<file path="src/rtl/buffer_config_pkg.sv">
// Frame buffer geometry shared by the frame buffer and the blocks that write into it.
package buffer_config_pkg;

  typedef struct packed {
    int unsigned width;
    int unsigned height;
    int unsigned addr_width;
    int unsigned data_width;
  } buffer_config_t;

  localparam buffer_config_t BUFFER_160x120x12 = '{
    width:      160,
    height:     120,
    addr_width: 15,
    data_width: 12
  };

endpackage

</file>
<file path="src/rtl/rect_fill_writer_if.sv">
// Command handshake and frame-buffer write port of the rectangle fill writer.
interface rect_fill_writer_if #(
  parameter buffer_config_pkg::buffer_config_t CFG = buffer_config_pkg::BUFFER_160x120x12
) ();

  localparam int unsigned XW = $clog2(CFG.width);
  localparam int unsigned YW = $clog2(CFG.height);
  localparam int unsigned WW = $clog2(CFG.width + 1);
  localparam int unsigned HW = $clog2(CFG.height + 1);
  localparam int unsigned AW = CFG.addr_width;
  localparam int unsigned DW = CFG.data_width;

  logic          cmd_valid;
  logic          cmd_ready;
  logic [XW-1:0] cmd_x;
  logic [YW-1:0] cmd_y;
  logic [WW-1:0] cmd_w;
  logic [HW-1:0] cmd_h;
  logic [DW-1:0] cmd_color;
  logic          busy;
  logic          done;
  logic          write_en;
  logic [AW-1:0] write_addr;
  logic [DW-1:0] write_data;

  // Command source / write-port observer side.
  modport master (
    output cmd_valid, cmd_x, cmd_y, cmd_w, cmd_h, cmd_color,
    input  cmd_ready, busy, done, write_en, write_addr, write_data
  );

  // Writer side.
  modport slave (
    input  cmd_valid, cmd_x, cmd_y, cmd_w, cmd_h, cmd_color,
    output cmd_ready, busy, done, write_en, write_addr, write_data
  );

endinterface

</file>
<file path="src/rtl/rect_fill_writer.sv">
// Fills a clipped rectangle in the frame buffer, one pixel write per clock in raster order.
module rect_fill_writer
  import buffer_config_pkg::*;
#(
  parameter buffer_config_t BUFFER_CONFIG = BUFFER_160x120x12
) (
  input  logic                clk,
  input  logic                rstn,
  rect_fill_writer_if.slave   bus
);

  localparam int unsigned Width  = BUFFER_CONFIG.width;
  localparam int unsigned Height = BUFFER_CONFIG.height;
  localparam int unsigned XW     = $clog2(Width);
  localparam int unsigned YW     = $clog2(Height);
  localparam int unsigned WW     = $clog2(Width + 1);
  localparam int unsigned HW     = $clog2(Height + 1);
  localparam int unsigned AW     = BUFFER_CONFIG.addr_width;
  localparam int unsigned DW     = BUFFER_CONFIG.data_width;

  localparam logic [XW:0]   WidthX  = (XW + 1)'(Width);
  localparam logic [YW:0]   HeightY = (YW + 1)'(Height);
  localparam logic [AW-1:0] WidthA  = AW'(Width);

  typedef enum logic [1:0] {StIdle, StSetup, StFill, StDone} state_e;

  state_e        state_q, state_d;
  logic [XW-1:0] x_q, x_d;
  logic [YW-1:0] y_q, y_d;
  logic [WW-1:0] w_q, w_d;
  logic [HW-1:0] h_q, h_d;
  logic [DW-1:0] color_q, color_d;
  logic [XW:0]   x_end_q, x_end_d;
  logic [YW:0]   y_end_q, y_end_d;
  logic [XW-1:0] col_q, col_d;
  logic [YW-1:0] row_q, row_d;
  logic [AW-1:0] row_base_q, row_base_d;
  logic          done_q, done_d;
  logic          write_en_q, write_en_d;
  logic [AW-1:0] write_addr_q, write_addr_d;

  logic [XW:0]   x_sum, col_inc;
  logic [YW:0]   y_sum, row_inc;
  logic [AW-1:0] setup_base;
  logic          empty, last_col, last_row;

  always_comb begin
    state_d      = state_q;
    x_d          = x_q;
    y_d          = y_q;
    w_d          = w_q;
    h_d          = h_q;
    color_d      = color_q;
    x_end_d      = x_end_q;
    y_end_d      = y_end_q;
    col_d        = col_q;
    row_d        = row_q;
    row_base_d   = row_base_q;
    done_d       = 1'b0;
    write_en_d   = 1'b0;
    write_addr_d = write_addr_q;

    // Sums are one bit wider than the coordinate so they cannot wrap.
    x_sum      = (XW + 1)'(x_q) + (XW + 1)'(w_q);
    y_sum      = (YW + 1)'(y_q) + (YW + 1)'(h_q);
    col_inc    = (XW + 1)'(col_q) + (XW + 1)'(1);
    row_inc    = (YW + 1)'(row_q) + (YW + 1)'(1);
    last_col   = (col_inc == x_end_q);
    last_row   = (row_inc == y_end_q);
    empty      = (w_q == '0) || (h_q == '0) ||
                 ((XW + 1)'(x_q) >= WidthX) || ((YW + 1)'(y_q) >= HeightY);
    // Only multiply in the whole design; the fill loop steps row_base with an adder.
    setup_base = AW'(y_q) * WidthA;

    case (state_q)
      StIdle: begin
        if (bus.cmd_valid) begin
          x_d     = bus.cmd_x;
          y_d     = bus.cmd_y;
          w_d     = bus.cmd_w;
          h_d     = bus.cmd_h;
          color_d = bus.cmd_color;
          state_d = StSetup;
        end
      end
      StSetup: begin
        x_end_d = (x_sum > WidthX) ? WidthX : x_sum;
        y_end_d = (y_sum > HeightY) ? HeightY : y_sum;
        if (empty) begin
          done_d  = 1'b1;
          state_d = StDone;
        end else begin
          col_d        = x_q;
          row_d        = y_q;
          row_base_d   = setup_base;
          write_en_d   = 1'b1;
          write_addr_d = setup_base + AW'(x_q);
          state_d      = StFill;
        end
      end
      StFill: begin
        if (last_col && last_row) begin
          done_d  = 1'b1;
          state_d = StDone;
        end else if (last_col) begin
          col_d        = x_q;
          row_d        = row_inc[YW-1:0];
          row_base_d   = row_base_q + WidthA;
          write_en_d   = 1'b1;
          write_addr_d = row_base_q + WidthA + AW'(x_q);
        end else begin
          col_d        = col_inc[XW-1:0];
          write_en_d   = 1'b1;
          write_addr_d = write_addr_q + AW'(1);
        end
      end
      StDone: begin
        state_d = StIdle;
      end
      default: begin
        state_d = StIdle;
      end
    endcase
  end

  always_ff @(posedge clk) begin
    if (!rstn) begin
      state_q      <= StIdle;
      x_q          <= '0;
      y_q          <= '0;
      w_q          <= '0;
      h_q          <= '0;
      color_q      <= '0;
      x_end_q      <= '0;
      y_end_q      <= '0;
      col_q        <= '0;
      row_q        <= '0;
      row_base_q   <= '0;
      done_q       <= 1'b0;
      write_en_q   <= 1'b0;
      write_addr_q <= '0;
    end else begin
      state_q      <= state_d;
      x_q          <= x_d;
      y_q          <= y_d;
      w_q          <= w_d;
      h_q          <= h_d;
      color_q      <= color_d;
      x_end_q      <= x_end_d;
      y_end_q      <= y_end_d;
      col_q        <= col_d;
      row_q        <= row_d;
      row_base_q   <= row_base_d;
      done_q       <= done_d;
      write_en_q   <= write_en_d;
      write_addr_q <= write_addr_d;
    end
  end

  assign bus.cmd_ready  = (state_q == StIdle);
  assign bus.busy       = (state_q != StIdle);
  assign bus.done       = done_q;
  assign bus.write_en   = write_en_q;
  assign bus.write_addr = write_addr_q;
  assign bus.write_data = color_q;

endmodule
</file>
<file path="src/flat_wrapper.sv">
// flat-port wrapper written by rule: the top's interface ports become plain ports
module rect_fill_writer_flat import buffer_config_pkg::*;
#(
  parameter buffer_config_t BUFFER_CONFIG = BUFFER_160x120x12
)
  (clk, rstn, bus_cmd_valid, bus_cmd_x, bus_cmd_y, bus_cmd_w, bus_cmd_h, bus_cmd_color, bus_cmd_ready, bus_busy, bus_done, bus_write_en, bus_write_addr, bus_write_data);
  rect_fill_writer_if bus_i ();
  input  logic clk;
  input  logic rstn;
  input wire logic [$bits(bus_i.cmd_valid)-1:0] bus_cmd_valid;
  input wire logic [$bits(bus_i.cmd_x)-1:0] bus_cmd_x;
  input wire logic [$bits(bus_i.cmd_y)-1:0] bus_cmd_y;
  input wire logic [$bits(bus_i.cmd_w)-1:0] bus_cmd_w;
  input wire logic [$bits(bus_i.cmd_h)-1:0] bus_cmd_h;
  input wire logic [$bits(bus_i.cmd_color)-1:0] bus_cmd_color;
  output wire logic [$bits(bus_i.cmd_ready)-1:0] bus_cmd_ready;
  output wire logic [$bits(bus_i.busy)-1:0] bus_busy;
  output wire logic [$bits(bus_i.done)-1:0] bus_done;
  output wire logic [$bits(bus_i.write_en)-1:0] bus_write_en;
  output wire logic [$bits(bus_i.write_addr)-1:0] bus_write_addr;
  output wire logic [$bits(bus_i.write_data)-1:0] bus_write_data;
  assign bus_i.cmd_valid = bus_cmd_valid;
  assign bus_i.cmd_x = bus_cmd_x;
  assign bus_i.cmd_y = bus_cmd_y;
  assign bus_i.cmd_w = bus_cmd_w;
  assign bus_i.cmd_h = bus_cmd_h;
  assign bus_i.cmd_color = bus_cmd_color;
  assign bus_cmd_ready = bus_i.cmd_ready;
  assign bus_busy = bus_i.busy;
  assign bus_done = bus_i.done;
  assign bus_write_en = bus_i.write_en;
  assign bus_write_addr = bus_i.write_addr;
  assign bus_write_data = bus_i.write_data;
  rect_fill_writer #(.BUFFER_CONFIG(BUFFER_CONFIG)) u_core (.clk(clk), .rstn(rstn), .bus(bus_i));
endmodule
</file>
<file path="config.mk">
export PLATFORM = ihp-sg13g2
export DESIGN_NAME = rect_fill_writer_flat
export DESIGN_NICKNAME = d
export VERILOG_FILES = /design/src/rtl/buffer_config_pkg.sv /design/src/rtl/rect_fill_writer_if.sv /design/src/rtl/rect_fill_writer.sv /design/src/flat_wrapper.sv
export SDC_FILE = /design/constraint.sdc
export NUM_CORES = 1
export LEC_CHECK = 0
export BUFFER_PORTS_ARGS = -buffer_cell sg13g2_buf_4
export CAP_MARGIN = 0
export CORE_MARGIN = 22
export CORE_UTILIZATION = 53
export CTS_CLUSTER_SIZE = 6
export DETAILED_ROUTE_END_ITERATION = 6
export GPL_TIMING_DRIVEN = 0
export PLACE_DENSITY = 0.7
export SYNTH_ARGS = -nofsm -noshare
export SYNTH_HDL_FRONTEND = slang
export SYNTH_SLANG_ARGS = --single-unit
</file>
<file path="constraint.sdc">
create_clock -name clk -period 2.24 [get_ports clk]
set_clock_uncertainty 0.2 [all_clocks]
set_input_delay 0.672 -clock clk [delete_from_list [all_inputs] [get_ports clk]]
set_output_delay 0.672 -clock clk [all_outputs]
set_load 0.02 [all_outputs]
</file>
==> results by stage, run 1 <==
Status:
- The flow ran to the end, but the final reports show violations.
- The checks that failed: max-fanout violations.

Floorplan:
- 76 I/O pins were placed.
- The tapcell count is 0.
- The core region is 25700 µm².
- The die is 206 µm tall.
- For this configuration, the core starts out at a cell density of 0.542.
- The width of the die is 206 µm.
- The die covers 42500 µm².
- The row count is 42.

Setup path:
- The family of cells with the greatest summed delay on the critical path is simple AND/OR/NAND/NOR gates.
- Following the worst setup path forward leads to its endpoint at u_core.x_end_q[2].
- The number of cells on the worst reg-to-reg path is 13.
- STA classifies the critical path startpoint as a flip-flop.
- The worst register-to-register path ends at u_core.x_end_q[2].
- In this run the critical register-to-register path is launched from u_core.w_q[2].
- The critical path is of the flip-flop to flip-flop type.
- The worst setup slack for register-to-register paths is 80 ps.
- The slowest stage cell on the critical path is nor4_1.
- The delay of the slowest cell on the worst path is 300 ps.
- For the worst setup path, the data required time is 2230 ps.
- The data arrival time at the worst-slack endpoint is 2140 ps.
- In this run the worst path has a maximum fanout of 8.
- The number of cells on the critical path is 13.
- The kind of end point of the critical path is a flip-flop.
- The buffer and inverter count on the worst path is 4.
- Tracing the worst setup path back leads to its startpoint at u_core.w_q[2].
- The critical path goes through buf_8 -> buf_2 -> nor4_1 -> nand3_1 -> and4_1 -> a221oi_1 -> nand2_1 -> nand3b_1 -> a22oi_1 -> buf_2 -> buf_2 -> a21oi_1 -> or2_1.
- The critical path's most frequent cell is buf_2.

Pwr:
- Power spread over the standard cell area amounts to 355 nW/µm².
- Of the total power, combinational logic draws 0.277.
- The clock network fraction of total power is 0.267.
- The switching power as a share of total power is 0.267.
- VDD sags by at most 7.26 mV.
- The net switching power figure is 1650 µW.
- The design internal power is 4510 µW.
- The leakage power of the design is 0.609 µW.
- The sequential power share is 0.455.

Timing:
- Timing would allow up to 463 MHz.
- The final critical-path share of the clock period is 0.964.
- Summed over all failing endpoints, the final setup total negative slack is 0 ps.
- The number of max-slew violations in the final report is 0.
- Setup violations remaining at the end of the flow were counted as 0.
- The max-fanout violation count is 1.
- The final number of hold-violating endpoints was 0.
- The transition time of the tightest slew-check pin is 318 ps.
- In this run the tightest slew margin relative to its limit is 0.873.
- After layout, the minimum clock period comes to 2160 ps.

Routing:
- After detailed routing, the number of vias per cell comes to 6.18.
- The first routing iteration left 525 violations.
- Before antenna repair, the detailed router went through 6 iterations.
- After detailed routing, the average wire length per cell comes to 25.9 µm.
- The number of vias in the routed layout is 8151.
- The count of antenna-violating nets left after detailed routing is 0.
- The total DRC errors in the routed layout is 0.
- The total length of routed wires is 34200 µm.

Yosys:
- The summed instance area of the synthesized netlist is 13900 µm².
- The fraction of synthesized cell area in xor and xnor cells is 0.0709.
- Of the total synthesized cell area, the portion taken by AND, OR, NAND and NOR gates is 0.259.
- The synthesized design contains 101 register bits.
- The synthesized netlist cell count is 1035.
- The average cell area after synthesis is 13.5 µm².
- Of the synthesized area, sequential elements account for 0.355.
- The area fraction of the dominant cell type after synthesis is 0.355.
- The number of synthesis warnings is 1.
- After synthesis, the netlist uses 35 different library cells.
- The biggest area consumer among synthesized cells is dfrbpq_1.
- The mux contribution to synthesized area is 0.0197.
- The dominant combinational cell family by area after synthesis is simple AND/OR/NAND/NOR gates.
- The fraction of the mapped netlist area in compound gates is 0.206.
- By area the synthesized netlist is led by dfrbpq_1, o21ai_1, a21oi_1.

Job:
- The number of max-capacitance violations reported is 0.

Final layout:
- The layout has 1373 filler cells.
- The post-layout net count is 1356.
- For this run, the share of the core covered by cells in the final layout is 0.676.
- From synthesis to final layout, the design area changed by 24.6%.
- Once layout is done, the placed cells without fillers occupy 17400 µm².
- The number of antenna diodes in the final layout is 0.
- Of the cells placed in the final design, the portion with a size suffix greater than 1 is 0.133.

Clocking:
- The maximum buffer depth of the clock tree is 2.
- The clock insertion delay at the later pin of the skew report is 310 ps.
- The number of clock buffers added by TritonCTS is 17.
- TritonCTS built the clock tree.
- Clock tree synthesis found a total of 101 sinks.
- In this run the clock root is driven by a buf_8.
- The clock tree synthesis step divided the H-tree into 4 levels.
- Clock-pin slew was measured on the worst setup and hold paths at 30 ps.
- The number of buffers added to fix hold violations after cts is 0.

Global routing:
- The initial antenna violation count came to 0.
- The via count of the first global-routing pass is 7696.
- For this run the aggregate overflow at the end of global routing stands at 0.
- The first global-routing pass estimated 52400 µm of wire.
- The largest net degree at the start of global routing is 17.
- The global-route usage over all layers is 0.107.

Min path:
- The worst hold path cell count is 2.
- The path class of the lowest-slack min-delay path is flip-flop to flip-flop.

Placement:
- The cell area after placement is 16200 µm².
- The detailed placer's ending HPWL is 27000 µm.
- The placer's final routability congestion estimate is 0.559.
- The quantity of I/O buffers inserted on ports is 73.
flip-flops by register name (all words and copies together), names as in the netlist:
register / flops
u_core.bus.write_addr: 15
u_core.y_end_q: 7
u_core.w_q: 8
u_core.bus.write_data: 12
u_core.h_q: 7
u_core.state_q: 2
u_core.y_q: 7
u_core.bus.done: 1
u_core.row_q: 7
u_core.col_q: 8
u_core.bus.write_en: 1
u_core.row_base_q: 10
u_core.x_end_q: 8
u_core.x_q: 8
worst min-delay path: cells and delay by family, from the launching register on:
family          cells  cell delay (ps)
flops               1              180
simple gates        1               30
compound gates      1               50
cell usage in the layout, fill, tap and decap left out, types with 4 or more instances in the layout:
cell type / instances
nand2_2: 4
buf_16: 16
buf_4: 90
tiehi: 101
nor2_2: 7
and3_1: 5
nand3_1: 64
inv_1: 45
nor3_1: 25
and2_1: 24
nand3b_1: 10
or3_1: 9
buf_1: 137
and4_1: 6
buf_8: 12
nand4_1: 8
xor2_1: 21
nand2_1: 112
a221oi_1: 20
nor4_1: 14
xnor2_1: 47
buf_2: 34
a21o_1: 24
dfrbpq_1: 101
o21ai_1: 102
or2_1: 14
nand2b_1: 17
a22oi_1: 38
a21oi_1: 97
a21oi_2: 4
nor2b_1: 10
mux2_1: 13
nor2_1: 77
power by group through the flow:
stage                     Sequential, µW  Combinational (µW)  Clock [µW]
after detailed placement            2820                1570           0
after floorplan                     2830                1010           0
after global routing                2820                1860        1750
final                               2800                1710        1650
after CTS                           2800                1600        1690
after global placement              2820                1470           0
cells in the mapped netlist:
| master | count |
|---|---|
| a21oi_1 | 100 |
| or2_1 | 14 |
| buf_4 | 11 |
| and2_1 | 25 |
| xnor2_1 | 47 |
| mux4_1 | 1 |
| nand3b_1 | 10 |
| tiehi | 1 |
| and3_1 | 5 |
| nand2_1 | 115 |
| and4_1 | 6 |
| nor3_1 | 28 |
| a221oi_1 | 20 |
| xor2_1 | 21 |
| or4_1 | 2 |
| or3_1 | 9 |
| nor2_1 | 81 |
| nand2_2 | 1 |
| mux2_1 | 13 |
| inv_1 | 34 |
| a22oi_1 | 38 |
| nor2b_1 | 12 |
| and3_2 | 1 |
| nor4_1 | 15 |
| nand4_1 | 8 |
| dfrbpq_1 | 101 |
| nand3_1 | 64 |
| a21o_1 | 25 |
| buf_8 | 6 |
| nor2_2 | 3 |
| nand2b_1 | 17 |
| a21oi_2 | 1 |
| buf_2 | 25 |
| buf_1 | 73 |
| o21ai_1 | 102 |
how the worst min path moves through the flow:
stage	from	to	slack [ps]
floorplan	u_core.y_end_q[0]	u_core.y_end_q[0]	70
global placement	u_core.y_end_q[0]	u_core.y_end_q[0]	90
detailed placement	u_core.y_end_q[0]	u_core.y_end_q[0]	90
CTS	u_core.y_end_q[0]	u_core.y_end_q[0]	100
global route	u_core.bus.write_data[0]	u_core.bus.write_data[0]	110
finish	u_core.bus.write_data[10]	u_core.bus.write_data[10]	100
kinds of logic (layout without fill, tap and decap cells):
logic type	count (synthesis)	after routing
AOI/OAI and AO/OA	286	286
xor gates and xnor gates	68	68
buffers and inverters	149	334
DFF	101	101
muxes	14	14
other	1	101
and+or+nand+nor	416	416
per-layer routing:
| metal | up-vias | GRT usage | wire length, µm |
|---|---|---|---|
| Metal4 | 2 | 0.00105 | 1720 |
| Metal2 | 3744 | 0.266 | 16800 |
| Metal5 | - | 0 | 11 |
| Metal1 | 4102 | - | - |
| Metal3 | 303 | 0.172 | 15700 |
cell type report:
class,count,area [µm²],share of cell area
tie cells,101,733,0.0422
flip-flops and latches,101,4950,0.285
clock buffers,17,749,0.0432
plain buffers,113,1070,0.0619
inverters,34,185,0.0107
multi-input cells,784,7820,0.450
repair buffers,159,1790,0.103
clock inverters,11,59.9,0.00345
per-stage QoR:
stage / worst slack, ps / total power, µW / std cells / hold slack (ps)
2_1_floorplan: 332 / 3840 / 1135 / 72.1
3_3_place_gp: 79.9 / 4290 / 1208 / 89.3
3_5_place_dp: -140 / 4400 / 1269 / 93.0
4_1_cts: 10.9 / 6090 / 1300 / 101
5_1_grt: -22.7 / 6430 / 1320 / 115
6_report: 81.7 / 6160 / 1320 / 100
timing repair:
item / in CTS / in global routing
endpoints found under the setup margin: 41 / 45
setup buffers: 3 / 22
resized for setup: 16 / 35
pin swaps: 2 / 13
(Power assumes the default switching activity.)
==> run 2, diff against run 1 <==
--- a/config.mk
+++ b/config.mk
@@ -5,6 +5,7 @@
 export SDC_FILE = /design/constraint.sdc
 export NUM_CORES = 1
 export LEC_CHECK = 0
+export ABC_AREA = 1
 export BUFFER_PORTS_ARGS = -buffer_cell sg13g2_buf_4
 export CAP_MARGIN = 0
 export CORE_MARGIN = 22
@@ -12,7 +13,7 @@
 export CTS_CLUSTER_SIZE = 6
 export DETAILED_ROUTE_END_ITERATION = 6
 export GPL_TIMING_DRIVEN = 0
-export PLACE_DENSITY = 0.7
+export PLACE_DENSITY = 0.71
 export SYNTH_ARGS = -nofsm -noshare
 export SYNTH_HDL_FRONTEND = slang
 export SYNTH_SLANG_ARGS = --single-unit
==> run 2 against run 1 <==
Die area decreased by 10%; clock-buffer cell count did not move; combinational power rose by 23%; largest cell class unchanged; sequential power grew 9.3%; the run still ends with max-fanout violations unresolved; synthesized area fell by 13%; largest power group unchanged; fmax rose by 1.3%.
==> results by stage, run 2 <==
Clocking:
- The clock transition time at the flip-flop clock pins of the worst setup and hold paths is 30 ps (about the same).
- The maximum buffer depth of the clock tree is 2 (unchanged).
- The number of H-tree levels is 4 (unchanged).
- The clock tree from TritonCTS is built (unchanged).
- The clock insertion delay at the later pin of the skew report is 300 ps (was 310 ps).
- The cell chosen for the clock root is buf_8 (unchanged).
- The total CTS buffers was 17 (unchanged).
- The number of buffers added to fix hold violations after cts is 0 (unchanged).
- The TritonCTS sink count is 101 (unchanged).

Global routing:
- The global-route usage over all layers was 0.0923 (was 0.107).
- The residual overflow from global routing is 0 (unchanged).
- The initial antenna violation count came to 0 (unchanged).
- The largest net degree at the start of global routing was 17 (unchanged).
- The via count of the first global-routing pass is 6390 (was 7696).
- The first-pass GRT wire length is 41000 µm (was 52400 µm).

Setup path:
- The length in cells of the worst reg-to-reg path is 21 (was 13).
- The type of the worst setup path was flip-flop to flip-flop (unchanged).
- The first element of the critical path is u_core.col_q[0] (was u_core.w_q[2]).
- The launch point of the worst reg-to-reg path is u_core.col_q[0] (was u_core.w_q[2]).
- The worst path required time came to 2220 ps (was 2230 ps).
- The kind of end point of the critical path is a flip-flop (unchanged).
- The category of the worst setup path launch point is a flip-flop (unchanged).
- The worst setup slack for register-to-register paths is 110 ps (was 80 ps).
- The end of the worst register-to-register path is u_core.bus.write_addr[3] (was u_core.x_end_q[2]).
- The data arrival time at the worst-slack endpoint is 2110 ps (was 2140 ps).
- The biggest fanout along the worst timing path came to 8 (unchanged).

Pwr:
- The power per unit of standard cell area came to 435 nW/µm² (was 355 nW/µm²).
- The leakage power of the design was 0.510 µW (was 0.609 µW).
- The largest voltage drop on the vdd net is 7.42 mV (was 7.26 mV).

Yosys:
- The main flop type after synthesis is dfrbpq_1 (unchanged).
- The biggest area consumer among synthesized cells is dfrbpq_1 (unchanged).
- The most used standard cell by instance count after synthesis is nand2_1 (unchanged).
- The register bit count reported by yosys came to 101 (unchanged).
- The distinct cell type count of the synthesized netlist is 29 (was 35).
- The area fraction of the dominant cell type after synthesis was 0.407 (was 0.355).
- Top cells by instance count after synthesis: nand2_1, a21oi_1, inv_1, dfrbpq_1, nor2_1 (was nand2_1, o21ai_1, dfrbpq_1, a21oi_1, nor2_1).
- The synthesized netlist cell count came to 930 (was 1035).
- Most area-consuming cells after synthesis: dfrbpq_1, nand2_1, a21oi_1 (was dfrbpq_1, o21ai_1, a21oi_1).
- The average cell area after synthesis is 13.1 µm² (was 13.5 µm²).
- The sequential element share of the synthesized area is 0.407 (was 0.355).
- The number of synthesis warnings is 1 (unchanged).
- The summed instance area of the synthesized netlist is 12200 µm² (was 13900 µm²).

Final layout:
- The post-synthesis to final-layout area growth is 28.1% (was 24.6%).
- The proportion of layout cells with a drive suffix above 1 is 0.160 (was 0.133).
- The post-layout net count is 1227 (was 1356).
- Commonest cells after routing, fill and taps aside: nand2_1, a21oi_1, inv_1, dfrbpq_1, tiehi (was buf_1, nand2_1, o21ai_1, dfrbpq_1, tiehi).
- The number of antenna repair diodes came to 0 (unchanged).
- The count of fill cells added during filler insertion is 1138 (was 1373).
- The leading cell type in the layout, fill and taps excluded is nand2_1 (was buf_1).
- The number of flip-flops under the largest register name is 15 (unchanged).

Routing:
- The total DRC errors in the routed layout is 0 (unchanged).
- The total length of routed wires came to 26400 µm (was 34200 µm).
- The count of antenna-violating nets left after detailed routing is 0 (unchanged).
- The routed via count divided by cell count is 5.35 (was 6.18).
- The number of vias in the routed layout is 6373 (was 8151).
- The detailed-routing iteration count for the pre-antenna-repair pass came to 4 (was 6).
- The detailed-route wire length per cell came to 22.2 µm (was 25.9 µm).
- The detailed router's first-iteration violation count is 305 (was 525).

Status:
- Violated checks: max-fanout violations (unchanged).
- Status: complete, but fails checks (unchanged).

Floorplan:
- The initial core utilization was 0.546 (was 0.542).
- The row count is 39 (was 42).
- The overall die area is 38200 µm² (was 42500 µm²).
- The count of boundary I/O pins is 76 (unchanged).
- The core footprint came to 22300 µm² (was 25700 µm²).
- The vertical die dimension is 196 µm (was 206 µm).
- The width of the die is 196 µm (was 206 µm).
- The tapcell count was 0 (unchanged).

Placement:
- The quantity of I/O buffers inserted on ports came to 74 (was 73).
- The placer's final routability congestion estimate is 0.547 (was 0.559).
- The detailed placer's ending HPWL is 21000 µm (was 27000 µm).

Timing:
- Setup repair after global routing could not meet its margin everywhere.
- The transition time of the tightest slew-check pin is 311 ps (was 318 ps).
- The final setup violation count came to 0 (unchanged).
- The final number of hold-violating endpoints was 0 (unchanged).
- The max-fanout violation count is 1 (unchanged).
- The shortest period the worst path allows was 2130 ps (was 2160 ps).
- The worst slew margin relative to its limit is 0.876 (was 0.873).
- The number of max-slew violations in the final report is 0 (unchanged).
- The summed negative setup slack over all endpoints is 0 ps (unchanged).
- The fmax is 470 MHz (was 463 MHz).
- The worst hold margin came to 85.8 ps (was 100 ps).
- The final critical-path share of the clock period is 0.951 (was 0.964).

Min path:
- The worst min-delay path startpoint is u_core.bus.write_data[7] (was u_core.bus.write_data[10]).
- The end point of the most critical hold path is u_core.bus.write_data[7] (was u_core.bus.write_data[10]).
- The path class of the lowest-slack min-delay path was flip-flop to flip-flop (unchanged).
- The worst hold path cell count is 2 (unchanged).

Job:
- The number of max-capacitance violations reported is 0 (unchanged).
## run 2: cell count changes after synthesis, sizes merged, moves of 24 or more
cell	before	now
a22oi	38	2
nand2	116	165
inv	34	104
buf	115	54
a21o	25	1
o21ai	102	76
## run 2: area by class of cell
type	count	area, µm²	share of cell area
Buffer	54	561	0.0360
Clock buffer	17	749	0.0481
Clock inverter	11	59.9	0.00384
Inverter	104	579	0.0371
Multi-Input combinational cell	670	6230	0.399
Sequential cell	101	4950	0.317
Tie cell	101	733	0.0470
Timing Repair Buffer	133	1730	0.111
## run 2: logic make-up (layout without fill, tap and decap cells)
| kind of cell | count (synthesis) | in the layout | synth area share |
|---|---|---|---|
| xor gates and xnor gates | 61 | 61 | 0.0728 |
| buffers and inverters | 158 | 319 | 0.0911 |
| DFF | 101 | 101 | 0.407 |
| and+or+nand+nor | 409 | 409 | 0.279 |
| other | 1 | 101 | 0.000596 |
| AOI/OAI and AO/OA | 200 | 200 | 0.150 |
## run 2: worst max-delay path by stage
| stage | depth (start not counted) | endpoint |
|---|---|---|
| floorplan | 18 | u_core.row_base_q[10] |
| global placement | 18 | u_core.row_q[5] |
| detailed placement | 18 | u_core.row_base_q[6] |
| CTS | 19 | u_core.bus.write_addr[4] |
| global route | 19 | u_core.col_q[7] |
| finish | 21 | u_core.bus.write_addr[3] |
## run 2: what timing repair did
action                                  CTS  global route
setup buffers                             6            18
hold endpoints to repair                  0             0
gates resized for setup                   3            66
pin swaps                                 5            11
endpoints found under the setup margin   20            36
## run 2: per-layer routing
| metal | vias up | track usage | wire length, µm |
|---|---|---|---|
| Metal4 | 5 | 0.00266 | 721 |
| Metal1 | 3468 | - | - |
| Metal5 | - | 0 | 19 |
| Metal2 | 2782 | 0.222 | 13700 |
| Metal3 | 118 | 0.153 | 11900 |
## run 2: per-stage QoR
stage                     total power, µW  cells  setup WS (ps)   util  area, µm²
after floorplan                      4330   1030            389      -      12900
after global routing                 7130   1191          -46.1  0.699      15600
after CTS                            6580   1173           3.54  0.677      15100
after global placement               4830   1104           23.2  0.627      14000
final                                6790   1191            110  0.699      15600
after detailed placement             4910   1139           -164  0.638      14200
## run 2: where the power goes
part	internal (µW)	total, µW	switching (µW)
logic	963	2100	1130
clock network	1080	1630	545
registers	2890	3060	177
## run 2: critical path, cell delays in order (launching register included)
cell	delay, ps
dfrbpq_1	190
buf_8	80
nand2_2	50
nor2_2	70
nand2_2	70
nor2_2	80
nand3_1	100
buf_1	100
nand2_2	40
xor2_1	100
nand2_1	70
nor2_2	90
buf_2	100
nand3_1	110
buf_2	120
nand2_2	40
nor2b_2	80
buf_8	100
buf_16	80
nand2_1	40
nand2_2	50
a21oi_2	60
